### src/rtl/regfile_dbg_pkg.sv
// Shared types and defaults for the register-file debug access unit.
package regfile_dbg_pkg;

    localparam int unsigned XLEN_DEF  = 32;
    localparam int unsigned NREGS_DEF = 32;

    typedef enum logic [1:0] {
        OP_READ  = 2'b00,
        OP_WRITE = 2'b01,
        OP_CLEAR = 2'b10,
        OP_RSVD  = 2'b11
    } dbg_op_e;

    typedef enum logic [2:0] {
        ST_IDLE,
        ST_READ,
        ST_WRITE,
        ST_CLEAR,
        ST_RESP,
        ST_VERIFY
    } dbg_state_e;

endpackage

### src/rtl/regfile_dbg_master.sv
// Debug request channel to register-file port bridge (read port 1, write port 3).
// Optional write read-back check enabled by defining REGFILE_DBG_READBACK_EN.
module regfile_dbg_master
    import regfile_dbg_pkg::*;
#(
    parameter int unsigned XLEN   = XLEN_DEF,
    parameter int unsigned NREGS  = NREGS_DEF,
    localparam int unsigned ADDR_W = $clog2(NREGS)
) (
    input  logic              clk,
    input  logic              rst_n,
    input  logic              core_halted,
    input  logic              req_valid,
    output logic              req_ready,
    input  logic [1:0]        req_op,
    input  logic [ADDR_W-1:0] req_addr,
    input  logic [XLEN-1:0]   req_wdata,
    output logic              rsp_valid,
    input  logic              rsp_ready,
    output logic [XLEN-1:0]   rsp_rdata,
    output logic              rsp_err,
    output logic              core_stall,
    output logic [ADDR_W-1:0] rf_a1,
    input  logic [XLEN-1:0]   rf_rd1,
    output logic              rf_we3,
    output logic [ADDR_W-1:0] rf_a3,
    output logic [XLEN-1:0]   rf_wd3
);

    localparam logic [ADDR_W-1:0] LAST_IDX = ADDR_W'(NREGS - 1);

    dbg_state_e        state_q, state_d;
    logic [ADDR_W-1:0] addr_q;
    logic [XLEN-1:0]   wdata_q;
    logic [ADDR_W-1:0] idx_q;
    logic              reject;

    assign reject = !core_halted || (dbg_op_e'(req_op) == OP_RSVD);

    always_comb begin
        state_d    = state_q;
        req_ready  = 1'b0;
        rsp_valid  = 1'b0;
        core_stall = 1'b0;
        rf_a1      = '0;
        rf_we3     = 1'b0;
        rf_a3      = '0;
        rf_wd3     = '0;
        case (state_q)
            ST_IDLE: begin
                req_ready = 1'b1;
                if (req_valid) begin
                    if (reject) begin
                        state_d = ST_RESP;
                    end else begin
                        case (dbg_op_e'(req_op))
                            OP_READ:  state_d = ST_READ;
                            OP_WRITE: state_d = ST_WRITE;
                            default:  state_d = ST_CLEAR;
                        endcase
                    end
                end
            end
            ST_READ: begin
                core_stall = 1'b1;
                rf_a1      = addr_q;
                state_d    = ST_RESP;
            end
            ST_WRITE: begin
                core_stall = 1'b1;
                rf_we3     = 1'b1;
                rf_a3      = addr_q;
                rf_wd3     = wdata_q;
`ifdef REGFILE_DBG_READBACK_EN
                state_d    = ST_VERIFY;
`else
                state_d    = ST_RESP;
`endif
            end
`ifdef REGFILE_DBG_READBACK_EN
            ST_VERIFY: begin
                core_stall = 1'b1;
                rf_a1      = addr_q;
                state_d    = ST_RESP;
            end
`endif
            ST_CLEAR: begin
                core_stall = 1'b1;
                rf_we3     = 1'b1;
                rf_a3      = idx_q;
                if (idx_q == LAST_IDX) begin
                    state_d = ST_RESP;
                end
            end
            ST_RESP: begin
                rsp_valid = 1'b1;
                if (rsp_ready) begin
                    state_d = ST_IDLE;
                end
            end
            default: state_d = ST_IDLE;
        endcase
    end

    always_ff @(posedge clk or negedge rst_n) begin
        if (!rst_n) begin
            state_q   <= ST_IDLE;
            addr_q    <= '0;
            wdata_q   <= '0;
            idx_q     <= '0;
            rsp_rdata <= '0;
            rsp_err   <= 1'b0;
        end else begin
            state_q <= state_d;
            case (state_q)
                ST_IDLE: begin
                    if (req_valid) begin
                        addr_q    <= req_addr;
                        wdata_q   <= req_wdata;
                        idx_q     <= ADDR_W'(1);
                        rsp_rdata <= '0;
                        rsp_err   <= reject;
                    end
                end
                ST_READ: rsp_rdata <= rf_rd1;
`ifdef REGFILE_DBG_READBACK_EN
                ST_VERIFY: begin
                    rsp_rdata <= rf_rd1;
                    rsp_err   <= (rf_rd1 != wdata_q);
                end
`endif
                // Hold at the last index so the sweep can never revisit x0.
                ST_CLEAR: begin
                    if (idx_q != LAST_IDX) begin
                        idx_q <= idx_q + ADDR_W'(1);
                    end
                end
                default: ;
            endcase
        end
    end

endmodule

### config.mk
export PLATFORM = asap7
export DESIGN_NAME = regfile_dbg_master
export DESIGN_NICKNAME = d
export VERILOG_FILES = /design/src/rtl/regfile_dbg_pkg.sv /design/src/rtl/regfile_dbg_master.sv
export SDC_FILE = /design/constraint.sdc
export NUM_CORES = 1
export LEC_CHECK = 0
export CAP_MARGIN = 30
export CORE_ASPECT_RATIO = 0.6
export CORE_UTILIZATION = 55
export CORNER = TC
export DETAILED_ROUTE_END_ITERATION = 12
export DONT_BUFFER_PORTS = 1
export GPL_ROUTABILITY_DRIVEN = 0
export PLACE_DENSITY = 0.73
export SYNTH_ARGS = -nofsm -noshare
export SYNTH_HDL_FRONTEND = slang
export SYNTH_SLANG_ARGS = --single-unit
export TNS_END_PERCENT = 20
### constraint.sdc
# times in ps, capacitances in fF
create_clock -name clk -period 290 [get_ports clk]
set_clock_uncertainty 5 [all_clocks]
set_input_delay 14.5 -clock clk [delete_from_list [all_inputs] [get_ports clk]]
set_output_delay 14.5 -clock clk [all_outputs]
set_load 2 [all_outputs]
==> out/qor.yml <==
synthesis:
  yosys_warnings: 1
  yosysUniqueCellTypes: 25
  netlist.area_leader.share_pct: 55.4
  synth_most_common_cell: "DFFASRHQNx1"
  ys_seq_elements: 78
  synthTopCellsByArea: "DFFASRHQNx1, NOR2x1, AO22x1"
  synth_ff_type: "DFFASRHQNx1"
  netlist_instances: 339
  synth-async-reset-ratio_pct: 100
  synth_area_sq_um: 53.3
  ys_top_cells_by_count: "DFFASRHQNx1, NOR2x1, INVx1"
  yosysTopAreaCell: "DFFASRHQNx1"
  synth_area_per_cell_sq_um: 0.157
  synth_seq_area_share_pct: 55.4
global_route:
  grt_pass1_vias: 3791
  grt_util_m4_pct: 5.93
  grt_usage_pct: 10.5
  overflow: 0
  grt_first_pass_wirelength_um: 1830
  m3_usage_pct: 19.5
  grt_max_degree: 79
  busiest_layer: "M2"
  m2_usage_pct: 22.0
critical_path:
  path_class: "reg2out"
  cp_cell_sequence: "BUFx3 -> INVx2 -> OR3x2 -> BUFx16f -> NOR2x2"
  r2r_cells: 8
  crit_arrival_ps: 271
  slowest_delay_ps: 63
  crit_path_end_kind: "output port"
  path_buf_inv: 3
  r2r_end: "wdata_q[21]"
  crit_cells: 5
  critPathSlowestCell: "DFFASRHQNx1"
  r2r-start: "state_q[2]"
  path_max_fanout: 8
  startpoint_type: "flip-flop"
  required_ps: 271
  r2r_slack_ps: 6
  crit_family: "simple AND/OR/NAND/NOR gates"
power:
  switching_share_pct: 36.5
  p_comb_share_pct: 42.1
  power.internal_uw: 775
  power_leakage_nw: 56.1
  p_total_mw: 1.22
  ir_drop_mv: 4.78
  pwr-share-clk_pct: 15.8
  power_frac_seq_pct: 42.1
  p_per_area_nw_per_um2: 15800
  power.switching_uw: 446
timing:
  rsz0062_at_grt: "true"
  setup_viol: 3
  report.final.hold_viol_count: 34
  fin_crit_sh_pct: 100
  timing.slew.headroom_pct: 58.9
  tightest_slew_ps: 132
  timing.final.ws_setup_ps: -0.796
  fin_hold_ws_ps: -32.8
  max_freq_ghz: 3.44
  min_period_ps: 291
  slew_viol_final: 0
route:
  drc: 0
  routed_wl_um: 1390
  wl_per_cell_um: 1.99
  drtIter0Drc: 97
  vias_per_cell: 6.46
  drt.antenna.violating_nets: 0
  drtPass1Iterations: 4
  vias: 4520
die:
  fp.dieH_um: 9.63
  dieWidth_um: 14.7
  io_pins: 155
  start_util_pct: 57.9
  rows: 27
  core_sq_um: 92.1
  dieArea_sq_um: 142
cts:
  clk_pin_slew_ps: 23
  clk_path_buf_depth: 2
  cts_buffers: 9
  cts-root-buf: "BUFx4"
  cts_htree_levels: 3
  cts_num_sinks: 78
  clock_latency_ps: 63
  tritoncts: "done"
final_layout:
  antenna_cells: 0
  finalNetCount: 719
  drive_above_1_share_pct: 47.5
  final_util_pct: 84.1
  synthToLayoutAreaGrowth_pct: 45.2
place:
  portBuffers: 0
  hpwl_um: 769
flow_run:
  cap_violations: 0
status:
  violations: "negative hold slack, negative setup slack"
  status: "finished, violations left"
hold_path:
  min-delay-start: "req_wdata[8]"
  worstHoldEndpoint: "wdata_q[8]"
  hold_class: "in2reg"
  whs_path_depth: 2
-- logic make-up after synthesis --
family	share of synthesized area, %
AOI/OAI and AO/OA	17.9
xor gates and xnor gates	0.902
buffers and inverters	8.64
DFF	55.4
other	0.0820
and+or+nand+nor	17.1
-- per-stage QoR --
stage | hold slack [ps] | instances | setup WS (ps) | cell area [sq um] | setup TNS, ps
after floorplan | -11.7 | 416 | 45.9 | 56.7 | 0
after global placement | -10.5 | 458 | 55.8 | 56.7 | 0
after detailed placement | -10.7 | 458 | 52.7 | 56.7 | 0
after CTS | -51.6 | 582 | 0.576 | 68.7 | 0
after global routing | -37.1 | 700 | -10.4 | 77.4 | -202
final | -32.8 | 700 | -0.796 | 77.4 | -1.83
-- power by group through the flow --
stage | Clock, mW | Sequential [mW] | Combinational [mW]
2_1_floorplan | 0 | 0.492 | 0.331
3_3_place_gp | 0 | 0.500 | 0.326
3_5_place_dp | 0 | 0.501 | 0.329
4_1_cts | 0.196 | 0.510 | 0.460
5_1_grt | 0.204 | 0.519 | 0.536
6_report | 0.193 | 0.513 | 0.515
-- what timing repair did --
action,CTS,global route
pin swaps,1,1
hold buffers,102,117
setup buffers,5,1
cloned,3,0
hold endpoints to repair,156,78
setup endpoints to repair,33,38
-- placed cells by master (no fill, tap or decap), types with 4 or more instances in the layout --
cell         netlist  layout
BUFx3              0      11
AO21x1            35      35
TIEHIx1            1      78
AO22x1            33      33
INVx1             45      43
AND2x2             6       6
AO21x2             6       6
NOR2x1            75      51
OA211x2            6       6
AND3x1             5       5
DFFASRHQNx1       78      78
BUFx6f             9       4
BUFx2             11     217
NAND2x1            9       9
NOR2x2             0      24
BUFx4              0       9
-- per-layer routing --
| layer | part of all wire (%) | wire, um |
|---|---|---|
| M7 | 0 | 0 |
| M6 | 0 | 0 |
| M5 | 7.0 | 97 |
| M4 | 15 | 215 |
| M3 | 48 | 672 |
| M2 | 29 | 406 |
-- worst max path at each step --
stage | from | to | slack (ps)
2_1_floorplan | state_q[1] | state_q[0] | 46
3_5_place_dp | idx_q[0] | idx_q[3] | 53
3_3_place_gp | idx_q[0] | idx_q[1] | 56
5_1_grt | state_q[2] | rf_wd3[25] | -10
4_1_cts | state_q[2] | rf_wd3[10] | 0.6
6_report | state_q[2] | rf_wd3[25] | -0.8
-- final cells by class --
type,count,area [sq um]
Clock buffer,11,1.33
Fill cell,367,14.7
Timing Repair Buffer,238,18.8
Tap cell,54,1.57
Inverter,45,2.00
Tie cell,78,3.41
Clock inverter,3,0.219
Multi-Input combinational cell,193,20.5
Sequential cell,78,29.6
-- worst register-to-register path: cells and delay by family (launching register included) --
kind / cells / stage delay (ps)
compound gates: 1 / 25
buf+inv: 4 / 96
flops: 1 / 63
simple gates: 3 / 93
-- sequential cells by signal (all words and copies together) (netlist names) --
| register | count |
|---|---|
| idx_q | 5 |
| rsp_err | 1 |
| wdata_q | 32 |
| addr_q | 5 |
| rsp_rdata | 32 |
| state_q | 3 |
Note: power is estimated with default switching activity, not from simulation.
